$ cat config.mk
export PLATFORM = asap7
export DESIGN_NAME = signed_mac_acc
export DESIGN_NICKNAME = d
export VERILOG_FILES = /design/src/rtl/signed_mac_acc.sv
export SDC_FILE = /design/constraint.sdc
export NUM_CORES = 1
export LEC_CHECK = 0
export BUFFER_PORTS_ARGS = -buffer_cell BUFx2_ASAP7_75t_R
export CAP_MARGIN = 20
export CORE_MARGIN = 1
export CORE_UTILIZATION = 30
export CORNER = BC
export DETAILED_ROUTE_END_ITERATION = 6
export MAX_ROUTING_LAYER = M5
export SYNTH_ARGS = -nofsm -noshare
export SYNTH_HDL_FRONTEND = slang
export SYNTH_SLANG_ARGS = --single-unit
export TNS_END_PERCENT = 5
$ cat constraint.sdc
# times in ps, capacitances in fF
create_clock -name clk -period 1015 [get_ports clk]
set_input_delay 203 -clock clk [delete_from_list [all_inputs] [get_ports clk]]
set_output_delay 203 -clock clk [all_outputs]
set_load 1 [all_outputs]
$ cat src/rtl/signed_mac_acc.sv
// Signed 8x8 multiply-accumulate: sums LEN products with saturation, then
// presents the result under a valid/ready handshake until it is consumed.
module signed_mac_acc #(
  parameter int LEN   = 4,
  parameter int ACC_W = 16
) (
  input  logic                    clk,
  input  logic                    rst,
  input  logic                    in_valid,
  output logic                    in_ready,
  input  logic signed [7:0]       a,
  input  logic signed [7:0]       b,
  output logic                    out_valid,
  input  logic                    out_ready,
  output logic signed [ACC_W-1:0] acc_out,
  output logic                    ovf,
  output logic [7:0]              beat_cnt
);

  typedef enum logic [1:0] {
    S_IDLE  = 2'd0,
    S_ACCUM = 2'd1,
    S_HOLD  = 2'd2
  } state_e;

  localparam logic [7:0] LEN_C = 8'(LEN);

  // Returns {overflow_flag, saturated_sum}; the sum is formed one bit wider
  // than the accumulator so overflow shows up as disagreeing top bits.
  function automatic logic [ACC_W:0] sat_add(input logic [ACC_W-1:0] acc,
                                             input logic [15:0]      prod);
    logic [ACC_W:0] sum;
    sum = {acc[ACC_W-1], acc} + {{(ACC_W-15){prod[15]}}, prod};
    if (sum[ACC_W] != sum[ACC_W-1]) begin
      if (sum[ACC_W]) begin
        sat_add = {1'b1, 1'b1, {(ACC_W-1){1'b0}}};
      end else begin
        sat_add = {1'b1, 1'b0, {(ACC_W-1){1'b1}}};
      end
    end else begin
      sat_add = {1'b0, sum[ACC_W-1:0]};
    end
  endfunction

  state_e             state_q, state_d;
  logic [ACC_W-1:0]   acc_q, acc_d;
  logic               ovf_q, ovf_d;
  logic [7:0]         cnt_q, cnt_d;
  logic               out_valid_q, out_valid_d;
  logic               in_ready_q, in_ready_d;
  logic signed [15:0] prod_s;
  logic [ACC_W:0]     sat_s;
  logic [7:0]         cnt_inc_s;

  // Full-precision product, next accumulator value and next beat count.
  always_comb begin
    prod_s    = $signed({{8{a[7]}}, a}) * $signed({{8{b[7]}}, b});
    sat_s     = sat_add(acc_q, prod_s);
    cnt_inc_s = cnt_q + 8'd1;
  end

  // Next-state and datapath control.
  always_comb begin
    state_d     = state_q;
    acc_d       = acc_q;
    ovf_d       = ovf_q;
    cnt_d       = cnt_q;
    out_valid_d = out_valid_q;
    in_ready_d  = in_ready_q;
    case (state_q)
      S_IDLE, S_ACCUM: begin
        if (in_valid) begin
          acc_d = sat_s[ACC_W-1:0];
          ovf_d = ovf_q | sat_s[ACC_W];
          cnt_d = cnt_inc_s;
          if (cnt_inc_s == LEN_C) begin
            state_d     = S_HOLD;
            out_valid_d = 1'b1;
            in_ready_d  = 1'b0;
          end else begin
            state_d     = S_ACCUM;
            out_valid_d = 1'b0;
            in_ready_d  = 1'b1;
          end
        end else begin
          state_d = state_q;
        end
      end
      S_HOLD: begin
        // Consuming clears everything; the operand port stays closed this cycle.
        if (out_ready) begin
          state_d     = S_IDLE;
          acc_d       = {ACC_W{1'b0}};
          ovf_d       = 1'b0;
          cnt_d       = 8'd0;
          out_valid_d = 1'b0;
          in_ready_d  = 1'b1;
        end else begin
          state_d = S_HOLD;
        end
      end
      default: begin
        state_d     = S_IDLE;
        acc_d       = {ACC_W{1'b0}};
        ovf_d       = 1'b0;
        cnt_d       = 8'd0;
        out_valid_d = 1'b0;
        in_ready_d  = 1'b1;
      end
    endcase
  end

  // State and output registers; reset wins over any handshake.
  always_ff @(posedge clk) begin
    if (rst) begin
      state_q     <= S_IDLE;
      acc_q       <= {ACC_W{1'b0}};
      ovf_q       <= 1'b0;
      cnt_q       <= 8'd0;
      out_valid_q <= 1'b0;
      in_ready_q  <= 1'b1;
    end else begin
      state_q     <= state_d;
      acc_q       <= acc_d;
      ovf_q       <= ovf_d;
      cnt_q       <= cnt_d;
      out_valid_q <= out_valid_d;
      in_ready_q  <= in_ready_d;
    end
  end

  assign in_ready  = in_ready_q;
  assign out_valid = out_valid_q;
  assign acc_out   = acc_q;
  assign ovf       = ovf_q;
  assign beat_cnt  = cnt_q;

endmodule

# Yosys cells after proc, flatten, opt, wreduce, memory -nomap -nowiden
# Cells that the tools add are included.
[word_totals]
in_bits = 20
reg_bits = 29
wordCells = 41
output_inout_bits = 27
[classes]
eq_ne = 6
bitwise = 1
n_addsub = 2
reduce_logical = 3
multipliers = 1
n_mux = 22
[ops]
columns = ["operator", "count"]
rows = [
  ["16-bit two-way mux", 3],
  ["16-bit case mux with 2 select lines", 1],
  ["16-bit by 16-bit adder with 17-bit output", 1],
  ["17-bit two-way mux", 1],
  ["8-bit by 8-bit multiplier with 16-bit output", 1],
  ["8-bit two-way mux", 2],
  ["8-bit case mux with 2 select lines", 1],
  ["8-bit by 1-bit adder with 8-bit output, second input constant", 1],
  ["8-bit by 3-bit == test with 1-bit output, second input constant", 1],
  ["1-bit two-way mux", 7],
  ["2-bit two-way mux", 3],
  ["1-bit case mux with 2 select lines", 3],
  ["2-bit != test, second input constant", 2],
  ["2-bit case mux with 2 select lines", 1],
  ["2-bit by 1-bit == test with 1-bit output, second input constant", 1],
  ["2-bit == test, second input constant", 1],
  ["2-bit logical NOT", 1],
  ["2-bit AND reduction", 1],
  ["2-bit OR reduction", 1],
  ["1-bit != test", 1],
  ["1-bit OR", 1],
]

# Logic depth before layout (Yosys ltp)
# Gate-level depths: netlist (run 1).
[depth]
depth_word = 7
mapped_depth = 23
mapped_depth_nobuf = 20

# Least setup slack after synthesis (run 1)
# Ideal clock, no wire load.
[synth_path]
path_kind = "input to register"
from = "input port b[1]"
to = "register acc_q[4], in the netlist acc_out[4]"
path_slack_ps = 238.1
required_time_ps = 1004.9
n_path_buf = 3
path_stages = 22
t_arrival_ps = 766.8
setup_ps = 10.1
cell_sequence = "BUFx2 BUFx2 NAND2x1 FAx1 FAx1 XOR2x2 FAx1 OR3x1 AND2x2 FAx1 FAx1 INVx1 FAx1 MAJx2 AO221x2 OAI21x1 AO32x1 AND4x2 OAI21x1 BUFx6f AO21x1 OA211x2"
[synth_between]
elab_chain_len = 6
word_cells_on_any_way = 7
cone_classes = "add/sub: 1; mul: 1; eq/ne: 1; mux: 4"
[synth_lines]
columns = ["element", "line_no", "source"]
rows = [
  ["start, declared", "12", "input logic signed [7:0] b,"],
  ["8-bit by 8-bit multiplier with 16-bit output *", "57", "prod_s = $signed({{8{a[7]}}, a}) * $signed({{8{b[7]}}, b});"],
  ["16-bit by 16-bit adder with 17-bit output *", "33", "sum = {acc[ACC_W-1], acc} + {{(ACC_W-15){prod[15]}}, prod};"],
  ["16-bit two-way mux or 1-bit != test (tied branches)", "35, 34", ""],
  ["17-bit two-way mux *", "34", "if (sum[ACC_W] != sum[ACC_W-1]) begin"],
  ["16-bit two-way mux *", "72", "if (in_valid) begin"],
  ["16-bit case mux with 2 select lines *", "70", "case (state_q)"],
  ["end signal, assigned", "117", "acc_q <= {ACC_W{1'b0}};"],
  ["end, declared", "46", "logic [ACC_W-1:0] acc_q, acc_d;"],
]
# Mark *: on every way between the ends. The rest lies on a longest branch, timed or not. The select of a mux whose other input is x is not followed.
# A chain may end at the register's enable or synchronous reset.

# Worst setup path after layout (run 1)
# Ends and elaborated chain as after synthesis.

==> results by group, run 1 <==
Hold path
  • HP Start: state_q[0]$_SDFFE_PP0P_
  • Worst hold-check path type: reg -> reg
  • Hold depth: 1
  • Hold endpoint: state_q[0]$_SDFFE_PP0P_

Worst setup path
  • Critical Path RT: 1053 ps
  • Crit Path Max Fanout: 19
  • Worst r2r path cells: 18
  • Critical Path Sink Type: flop
  • Reg2reg setup slack: 434 ps
  • Setup CP Type: in -> reg
  • Worst R2R End: acc_out[4]$_SDFFE_PP0P_
  • Worst Setup SP: b[1]
  • Reg-to-Reg Start: acc_out[5]$_SDFFE_PP0P_
  • Critical path arrival: 793 ps
  • Setup crit start kind: input pin

Clock tree
  • Setup bufs post-CTS: 0
  • # clock sinks: 29
  • Longest Clk Path Bufs: 2
  • Num CTS Buffers: 5
  • Worst skew pair latency: 40 ps
  • Number of hold buffers added after CTS: 0
  • Root buffer cell: BUFx4
  • Clock slew at reported path FFs: 14 ps
  • CTS tree: done
  • Post-CTS resize count: 0
  • H-Tree Depth: 2

Floorplan
  • Core area: 225 um2
  • Boundary pin count: 47
  • Die area: 294 um2
  • Die width: 17.2 um
  • Initial core utilization: 0.307
  • Die H: 17.2 um
  • Rows: 55

Route
  • Avg WL per Cell: 1.79 um
  • DR pass1 iterations: 5
  • Post-route ant nets: 0
  • Initial DRC Count: 137
  • Drc violations: 0
  • DR vias: 4737
  • Via density: 6.45
  • Total Wirelength: 1310 um
  • Wire length on M3: 598 um
  • M2 wire length: 611 um
  • DR WL M4: 75 um

Synthesis
  • Ys Warns: 1
  • Top cell type's share of synthesized area: 0.181
  • Sequential element share of the synthesized area: 0.123
  • Area of the mapped netlist: 68.9 um2
  • Area leader, netlist: FAx1
  • Async SR Flop Fraction: 0
  • Top post-synthesis cells by area: FAx1 (18%), DFFHQNx1 (12%), XNOR2x2 (10%)
  • Number of synthesized register bits: 29
  • Post-synthesis cell type count: 35
  • Average size of a mapped cell: 0.114 um2
  • Syn nets: 685
  • Cells after synthesis: 604
  • Top cell types by occurrence after synthesis: INVx1 (120), FAx1 (61), AND2x2 (58), XNOR2x2 (43), NAND2x1 (34)
  • Most frequently used cell type in the post-synthesis netlist: INVx1
  • Top FF cell, synth: DFFHQNx1

Finish
  • Nets: 704
  • Count of non-filler cells in the finished layout: 734
  • Ant diodes: 0
  • Area growth, synth to finish: 7.32%
  • Fraction of layout cells with a size suffix above 1: 0.399

STA
  • Final Hold Viols: 0
  • Headroom to the max-slew limit: 0.562
  • Period utilisation layout: 0.744
  • Worst-Margin Slew: 140 ps
  • Post-route setup TNS: 0 ps
  • Final Slew Violations: 0
  • RSZ-0062 raised after global routing: false
  • Max Clk Rate: 1320 MHz
  • Final min period: 755 ps
  • Endpoints failing setup: 0
  • Skew final: 2.36 ps

Global route
  • Largest net degree at the start of global routing: 26
  • Global-route wire length before repair: 2200 um
  • GRT Total Usage: 0.0725
  • Global route overflow: 0
  • Number of global-route vias before repair: 4389

Outcome
  • Status: complete, no violations

Place
  • Cell total after placement: 726
  • GPL Wtd Cong: 0.567
  • DP Wirelength: 1100 um
  • PortBufs: 46

Flow run
  • Max-cap viol count: 0
==> placed cells by master, fill, tap and decap left out, types with 2 or more instances in the layout <==
master | netlist | final
OA211x2 | 18 | 18
AOI211x1 | 5 | 5
AOI21x1 | 3 | 3
XNOR2x2 | 43 | 43
AO22x1 | 2 | 2
OAI21x1 | 17 | 17
NOR2x1 | 19 | 19
FAx1 | 61 | 61
INVx1 | 120 | 120
AND2x2 | 58 | 58
OAI22x1 | 7 | 7
OR2x2 | 14 | 14
BUFx4 | 0 | 5
AO31x2 | 2 | 2
AO32x1 | 8 | 8
NAND3x1 | 2 | 2
NOR3x1 | 2 | 2
AO221x1 | 4 | 4
MAJx2 | 12 | 12
AND3x1 | 13 | 13
BUFx2 | 32 | 47
DFFHQNx1 | 29 | 29
AO21x1 | 21 | 21
AND4x1 | 6 | 6
OA21x2 | 28 | 28
BUFx12 | 0 | 2
NAND2x1 | 34 | 34
OR3x1 | 18 | 18
XOR2x2 | 16 | 16
OR4x1 | 3 | 3
==> cell type report <==
type                            instances  area (um2)
Inverter                              120        5.25
Sequential cell                        29        8.46
Fill cell                            1139         151
Timing Repair Buffer                   46        3.35
Clock buffer                            8        1.05
Tap cell                              110        3.21
Multi-Input combinational cell        421        52.6
==> sequential cells by signal, summed over array words and instances (netlist names) <==
register,flops
state_q,2
out_valid,1
beat_cnt,8
acc_out,16
in_ready,1
ovf,1
==> worst max-delay path by stage <==
stage,end,slack [ps],cells past startpoint
final,acc_out[4]$_SDFFE_PP0P_,260,20
after global routing,acc_out[4]$_SDFFE_PP0P_,236,20
after CTS,acc_out[4]$_SDFFE_PP0P_,260,20
after detailed placement,acc_out[5]$_SDFFE_PP0P_,210,20
after global placement,acc_out[6]$_SDFFE_PP0P_,217,20
after floorplan,acc_out[4]$_SDFFE_PP0P_,238,22
==> worst max-delay path, stage by stage <==
cell and delay, ps:
BUFx2 29, NAND2x1 24, FAx1 44, FAx1 57, XOR2x2 34, FAx1 46, OR3x1 33, AND2x2 21
FAx1 22, FAx1 22, INVx1 14, FAx1 24, MAJx2 25, AO221x2 29, OAI21x1 13, AO32x1 23
AND4x2 30, OAI21x1 33, OR3x1 31, OA211x2 27
==> layer usage <==
metal  vias to the layer above  track usage  part of all wire
M7                           -            -                 0
M6                           0            -                 0
M5                           0      0.00963             0.020
M2                        2697        0.152              0.47
M3                         193        0.102              0.46
M1                        1823            -                 -
M4                          24      0.00761             0.057
==> per-stage QoR <==
stage          area, um2  setup slack, ps   util  hold WS, ps
2_1_floorplan       68.9              238      -         38.9
3_3_place_gp        72.9              217  0.325         40.3
3_5_place_dp        72.9              210  0.325         40.1
4_1_cts             73.9              260  0.329         41.0
5_1_grt             73.9              236  0.329         42.8
6_report            73.9              260  0.329         40.7
==> cell families (layout without fill, tap and decap cells) <==
family	Yosys count	count (layout)	synth area share
xor+xnor	59	59	0.137
simple gates	170	170	0.222
buf+inv	154	174	0.113
flops	29	29	0.123
fa+ha+maj	73	73	0.204
compound gates	119	119	0.201
Power of run 1 is left out: the tool's default activity adds up to more than one toggle a clock period on the data nets, which glitch-free logic cannot reach.
==> run 2, diff against run 1 <==
- clock period: 1015 -> 660 ps (I/O delays scaled with it)
==> results by group, run 2 (synthesized netlist as in run 1, its figures left out) <==
Route
  • DR vias: 4754 (+0.36%)
  • Total Wirelength: 1350 um (+3.0%)
  • Via density: 6.11 (-5.3%)
  • Drc violations: 0 (unchanged)
  • DR pass1 iterations: 4 (-1)
  • Post-route ant nets: 0 (unchanged)
  • Avg WL per Cell: 1.74 um (-2.8%)
  • Initial DRC Count: 147 (+7.3%)

STA
  • Skew final: 2.47 ps (+0.109 ps)
  • Final Slew Violations: 0 (unchanged)
  • Max Clk Rate: 1560 MHz
  • RSZ-0062 raised after global routing: false
  • Final min period: 640 ps
  • Period utilisation layout: 0.970
  • Final Hold Viols: 0 (unchanged)
  • Endpoints failing setup: 0 (unchanged)
  • Hold_ws: 41.1 ps (+0.474 ps)
  • Worst-Margin Slew: 127 ps (-13.5 ps)
  • Headroom to the max-slew limit: 0.604 (+0.0422)

Global route
  • Global route overflow: 0 (unchanged)
  • Global-route wire length before repair: 2230 um (+1.5%)
  • M2 Use GR: 0.134 (-0.0178)
  • GRT Total Usage: 0.0733 (+0.000872)
  • GRT busiest layer: M2
  • Largest net degree at the start of global routing: 26 (unchanged)
  • Number of global-route vias before repair: 4574 (+4.2%)
  • M3 Resource Use GR: 0.121 (+0.0186)
  • Global routing usage on M4: 0.00787 (+0.000262)

Place
  • PortBufs: 46 (unchanged)
  • Post-Place Cell Area: 77.0 um2 (+5.7%)
  • GPL Wtd Cong: 0.584 (+3.0%)
  • DP Wirelength: 1170 um (+6.6%)

Clock tree
  • # clock sinks: 29 (unchanged)
  • CTS tree: done
  • Setup bufs post-CTS: 0 (unchanged)
  • Num CTS Buffers: 5 (unchanged)
  • Clock slew at reported path FFs: 14 ps (about the same)
  • Number of hold buffers added after CTS: 0 (unchanged)
  • Post-CTS resize count: 0 (unchanged)
  • Worst skew pair latency: 40 ps (about the same)
  • Longest Clk Path Bufs: 2 (unchanged)
  • H-Tree Depth: 2 (unchanged)
  • Root buffer cell: BUFx4

Worst setup path
  • Cell repeated most along the worst path: FAx1
  • Reg2reg setup slack: 94 ps (-339 ps)
  • Critical Path Sink Type: flop
  • CP max-delay cell: FAx1
  • CP cell instances: BUFx2 -> NAND2x2 -> FAx1 -> FAx1 -> XOR2x2 -> FAx1 -> OR3x1 -> AND2x2 -> FAx1 -> FAx1 -> INVx1 -> FAx1 -> MAJx2 -> AO221x2 -> OAI21x1 -> AO32x1 -> AND4x2 -> OAI21x1 -> BUFx6f -> BUFx6f -> OA211x2 -> OA21x2
  • Critical path arrival: 677 ps (-116 ps)
  • Setup crit start kind: input pin
  • CP peak stage delay: 54 ps (-3 ps)
  • Crit Path Max Fanout: 16 (-3)
  • Critical Path RT: 697 ps (-356 ps)
  • Setup CP Type: in -> reg

Flow run
  • Max-cap viol count: 0 (unchanged)

Floorplan
  • Core area: 225 um2 (unchanged)
  • Die width: 17.2 um (unchanged)
  • Rows: 55 (unchanged)
  • Die area: 294 um2 (unchanged)
  • Initial core utilization: 0.307 (unchanged)
  • Boundary pin count: 47 (unchanged)
  • Die H: 17.2 um (unchanged)

Finish
  • Most frequent cells in the layout: INVx1 (120), FAx1 (61), AND2x2 (58)
  • Final Cell Area: 77.8 um2 (+5.2%)
  • Nets: 748 (+6.3%)
  • Fraction of layout cells with a size suffix above 1: 0.442 (+0.0426)
  • Ant diodes: 0 (unchanged)
  • Commonest non-fill, non-tap cell in the layout: INVx1
  • Max reg flops: 16 (unchanged)
  • Area growth, synth to finish: 12.9%

Outcome
  • Status: complete, no violations

Hold path
  • Worst hold-check path type: reg -> reg
-- run 2: routing by layer --
metal	wire, um	part of all wire
M7	0	0
M6	0	0
M5	21	0.016
M4	63	0.047
M3	707	0.52
M2	556	0.41
-- run 2: final timing paths --
kind	startpoint	end	cells after the start
max	b[0]	acc_out[10]$_SDFFE_PP0P_	22
min	state_q[0]$_SDFFE_PP0P_	state_q[0]$_SDFFE_PP0P_	1
max reg2reg	acc_out[5]$_SDFFE_PP0P_	acc_out[10]$_SDFFE_PP0P_	20
min reg2reg	state_q[0]$_SDFFE_PP0P_	state_q[0]$_SDFFE_PP0P_	1
-- run 2: through the flow --
step           setup TNS [ps]  std cells  utilization  worst slack (ps)
5_1_grt                     0        778        0.346             0.439
2_1_floorplan            -181        604            -             -16.6
4_1_cts                     0        778        0.346              18.6
6_report                    0        778        0.346              20.0
3_3_place_gp             -246        770        0.343             -22.9
3_5_place_dp             -346        770        0.343             -29.2
-- run 2: critical path, delay by kind of cell --
| kind | cells | cell delay (ps) |
|---|---|---|
| buffers and inverters | 4 | 68 |
| and+or+nand+nor | 4 | 89 |
| adders and majority gates | 7 | 241 |
| AOI/OAI and AO/OA | 6 | 107 |
| xor gates and xnor gates | 1 | 34 |
-- run 2: area by class of cell --
cell class | count | area, um2
clock buffers | 8 | 0.729
inverters | 120 | 5.25
multi-input cells | 421 | 52.8
flip-flops and latches | 29 | 8.46
fillers | 1137 | 147
well taps | 110 | 3.21
repair buffers | 90 | 7.38
Power of run 2 is left out for the same reason.
==> run 3, diff against run 2 <==
- clock period: 660 -> 546 ps (I/O delays scaled with it)
==> results by group, run 3 (synthesized netlist as in run 1, its figures left out) <==
Finish
  • FF+latch area: 8.46 um2 (unchanged)
  • Fillers: 1157 (+1.8%)
  • Ant diodes: 0 (unchanged)
  • Fraction of layout cells with a size suffix above 1: 0.497 (+0.0557)
  • Area growth, synth to finish: 23.6%
  • Most frequent cells in the layout: INVx1 (119), BUFx3 (112), FAx1 (61)
  • Max reg flops: 16 (unchanged)
  • Commonest non-fill, non-tap cell in the layout: INVx1
  • Nets: 820 (+9.6%)
  • Area taken by multi-input logic gates: 53.1 um2 (+0.66%)

Global route
  • M2 Use GR: 0.138 (+0.00346)
  • Global routing usage on M4: 0.00708 (-0.000787)
  • GRT Total Usage: 0.0774 (+0.00404)
  • Number of global-route vias before repair: 4960 (+8.4%)
  • Global-route wire length before repair: 2360 um (+5.5%)
  • Global route overflow: 0 (unchanged)
  • Largest net degree at the start of global routing: 26 (unchanged)
  • M3 Resource Use GR: 0.132 (+0.0117)
  • GRT busiest layer: M2

Worst setup path
  • Reg2reg setup slack: 8 ps (-86 ps)
  • Worst Setup EP: acc_out[7]$_SDFFE_PP0P_
  • Setup crit start kind: input pin
  • Critical Path RT: 584 ps (-114 ps)
  • Reg-to-Reg Start: acc_out[5]$_SDFFE_PP0P_
  • Worst R2R End: acc_out[7]$_SDFFE_PP0P_
  • Critical Path Sink Type: flop
  • Worst r2r path cells: 20 (unchanged)
  • Setup CP Type: in -> reg
  • Worst Setup SP: a[4]
  • Critical path arrival: 625 ps (-52 ps)
  • Crit Path Max Fanout: 5 (-11)

Floorplan
  • Initial core utilization: 0.307 (unchanged)
  • Die area: 294 um2 (unchanged)
  • Rows: 55 (unchanged)
  • Die H: 17.2 um (unchanged)
  • Die width: 17.2 um (unchanged)
  • Boundary pin count: 47 (unchanged)
  • Core area: 225 um2 (unchanged)

Hold path
  • Worst hold-check path type: reg -> reg
  • Hold depth: 1 (unchanged)

Place
  • GPL Wtd Cong: 0.579 (-0.87%)
  • DP Wirelength: 1210 um (+3.3%)
  • PortBufs: 46 (unchanged)
  • Pre-CTS WS: -113 ps (-84.2 ps)

Outcome
  • Status: finished with violations
  • Failing checks: negative setup slack

Clock tree
  • Root buffer cell: BUFx4
  • Worst skew pair latency: 40 ps (about the same)
  • H-Tree Depth: 2 (unchanged)
  • Num CTS Buffers: 5 (unchanged)
  • Number of hold buffers added after CTS: 0 (unchanged)
  • CTS tree: done
  • Clock slew at reported path FFs: 14 ps (about the same)
  • Longest Clk Path Bufs: 2 (unchanged)
  • # clock sinks: 29 (unchanged)

STA
  • Post-route setup TNS: -619 ps (-619 ps)
  • Final WS setup: -41.0 ps (-61.1 ps)
  • Skew final: 1.98 ps (-0.489 ps)
  • Final min period: 587 ps
  • Endpoints failing setup: 17 (+17)
  • RSZ-0062 raised after global routing: true
  • Period utilisation layout: 1.08
  • Worst-Margin Slew: 130 ps (+3.34 ps)
  • Max Clk Rate: 1700 MHz
  • Final Hold Viols: 0 (unchanged)
  • Final Slew Violations: 0 (unchanged)
  • Headroom to the max-slew limit: 0.594 (-0.0104)

Route
  • Drc violations: 0 (unchanged)
  • DR pass1 iterations: 4 (unchanged)
  • Initial DRC Count: 112 (-24%)
  • Avg WL per Cell: 1.64 um (-5.7%)
  • Total Wirelength: 1390 um (+3.0%)
  • Via density: 6.00 (-1.9%)
  • Post-route ant nets: 0 (unchanged)
  • DR vias: 5096 (+7.2%)

Flow run
  • Max-cap viol count: 0 (unchanged)
[run 3: changes by cell type in the layout (fill, tap and decap cells not counted), sizes merged]
cell / before / now
BUF: 98 / 170
[run 3: per-layer routing]
layer | wire length [um] | share of wire
M2 | 556 | 0.40
M3 | 761 | 0.55
M4 | 53 | 0.038
M5 | 20 | 0.014
M6 | 0 | 0
M7 | 0 | 0
[run 3: what timing repair did]
item / in CTS / in global routing
pin swaps: 22 / 16
resized for setup: 12 / 12
setup buffers: 3 / 1
cloned: 2 / 0
setup endpoints to repair: 17 / 17
[run 3: metrics by stage]
step           instances   util  cell area (um2)  hold WS (ps)
2_1_floorplan        604      -             69.8          38.9
3_3_place_gp         836  0.369             82.8          40.3
3_5_place_dp         836  0.369             82.8          40.8
4_1_cts              849  0.377             84.6          41.1
5_1_grt              850  0.379             85.2          42.4
6_report             850  0.379             85.2          40.9
[run 3: how the worst min path moves through the flow]
stage                                       start                      end  slack [ps]
after floorplan           state_q[0]$_SDFFE_PP0P_  state_q[0]$_SDFFE_PP0P_          39
after global placement    state_q[0]$_SDFFE_PP0P_  state_q[0]$_SDFFE_PP0P_          40
after detailed placement  state_q[0]$_SDFFE_PP0P_  state_q[0]$_SDFFE_PP0P_          41
after CTS                 state_q[0]$_SDFFE_PP0P_  state_q[0]$_SDFFE_PP0P_          41
after global routing      state_q[0]$_SDFFE_PP0P_  state_q[0]$_SDFFE_PP0P_          42
final                     state_q[0]$_SDFFE_PP0P_  state_q[0]$_SDFFE_PP0P_          41
[run 3: area by class of cell]
| class | count | share of cell area |
|---|---|---|
| well taps | 110 | 0.0377 |
| inverters | 120 | 0.0618 |
| multi-input cells | 421 | 0.623 |
| clock buffers | 8 | 0.00856 |
| repair buffers | 162 | 0.169 |
| flip-flops and latches | 29 | 0.0993 |
[run 3: worst max-delay path, cell delays in order]
cell and delay (ps):
BUFx2 17, BUFx3 17, NAND2x1 10, FAx1 35, INVx1 12, FAx1 39, AND2x2 24, FAx1 39
OR3x1 27, AND2x2 17, FAx1 22, FAx1 20, INVx1 14, FAx1 21, MAJx2 25, AO221x2 29
OAI21x1 13, AO32x1 21, AND4x2 29, OAI21x1 14, BUFx6f 17, AO221x1 21, OA211x2 27
Power of run 3 is left out for the same reason.
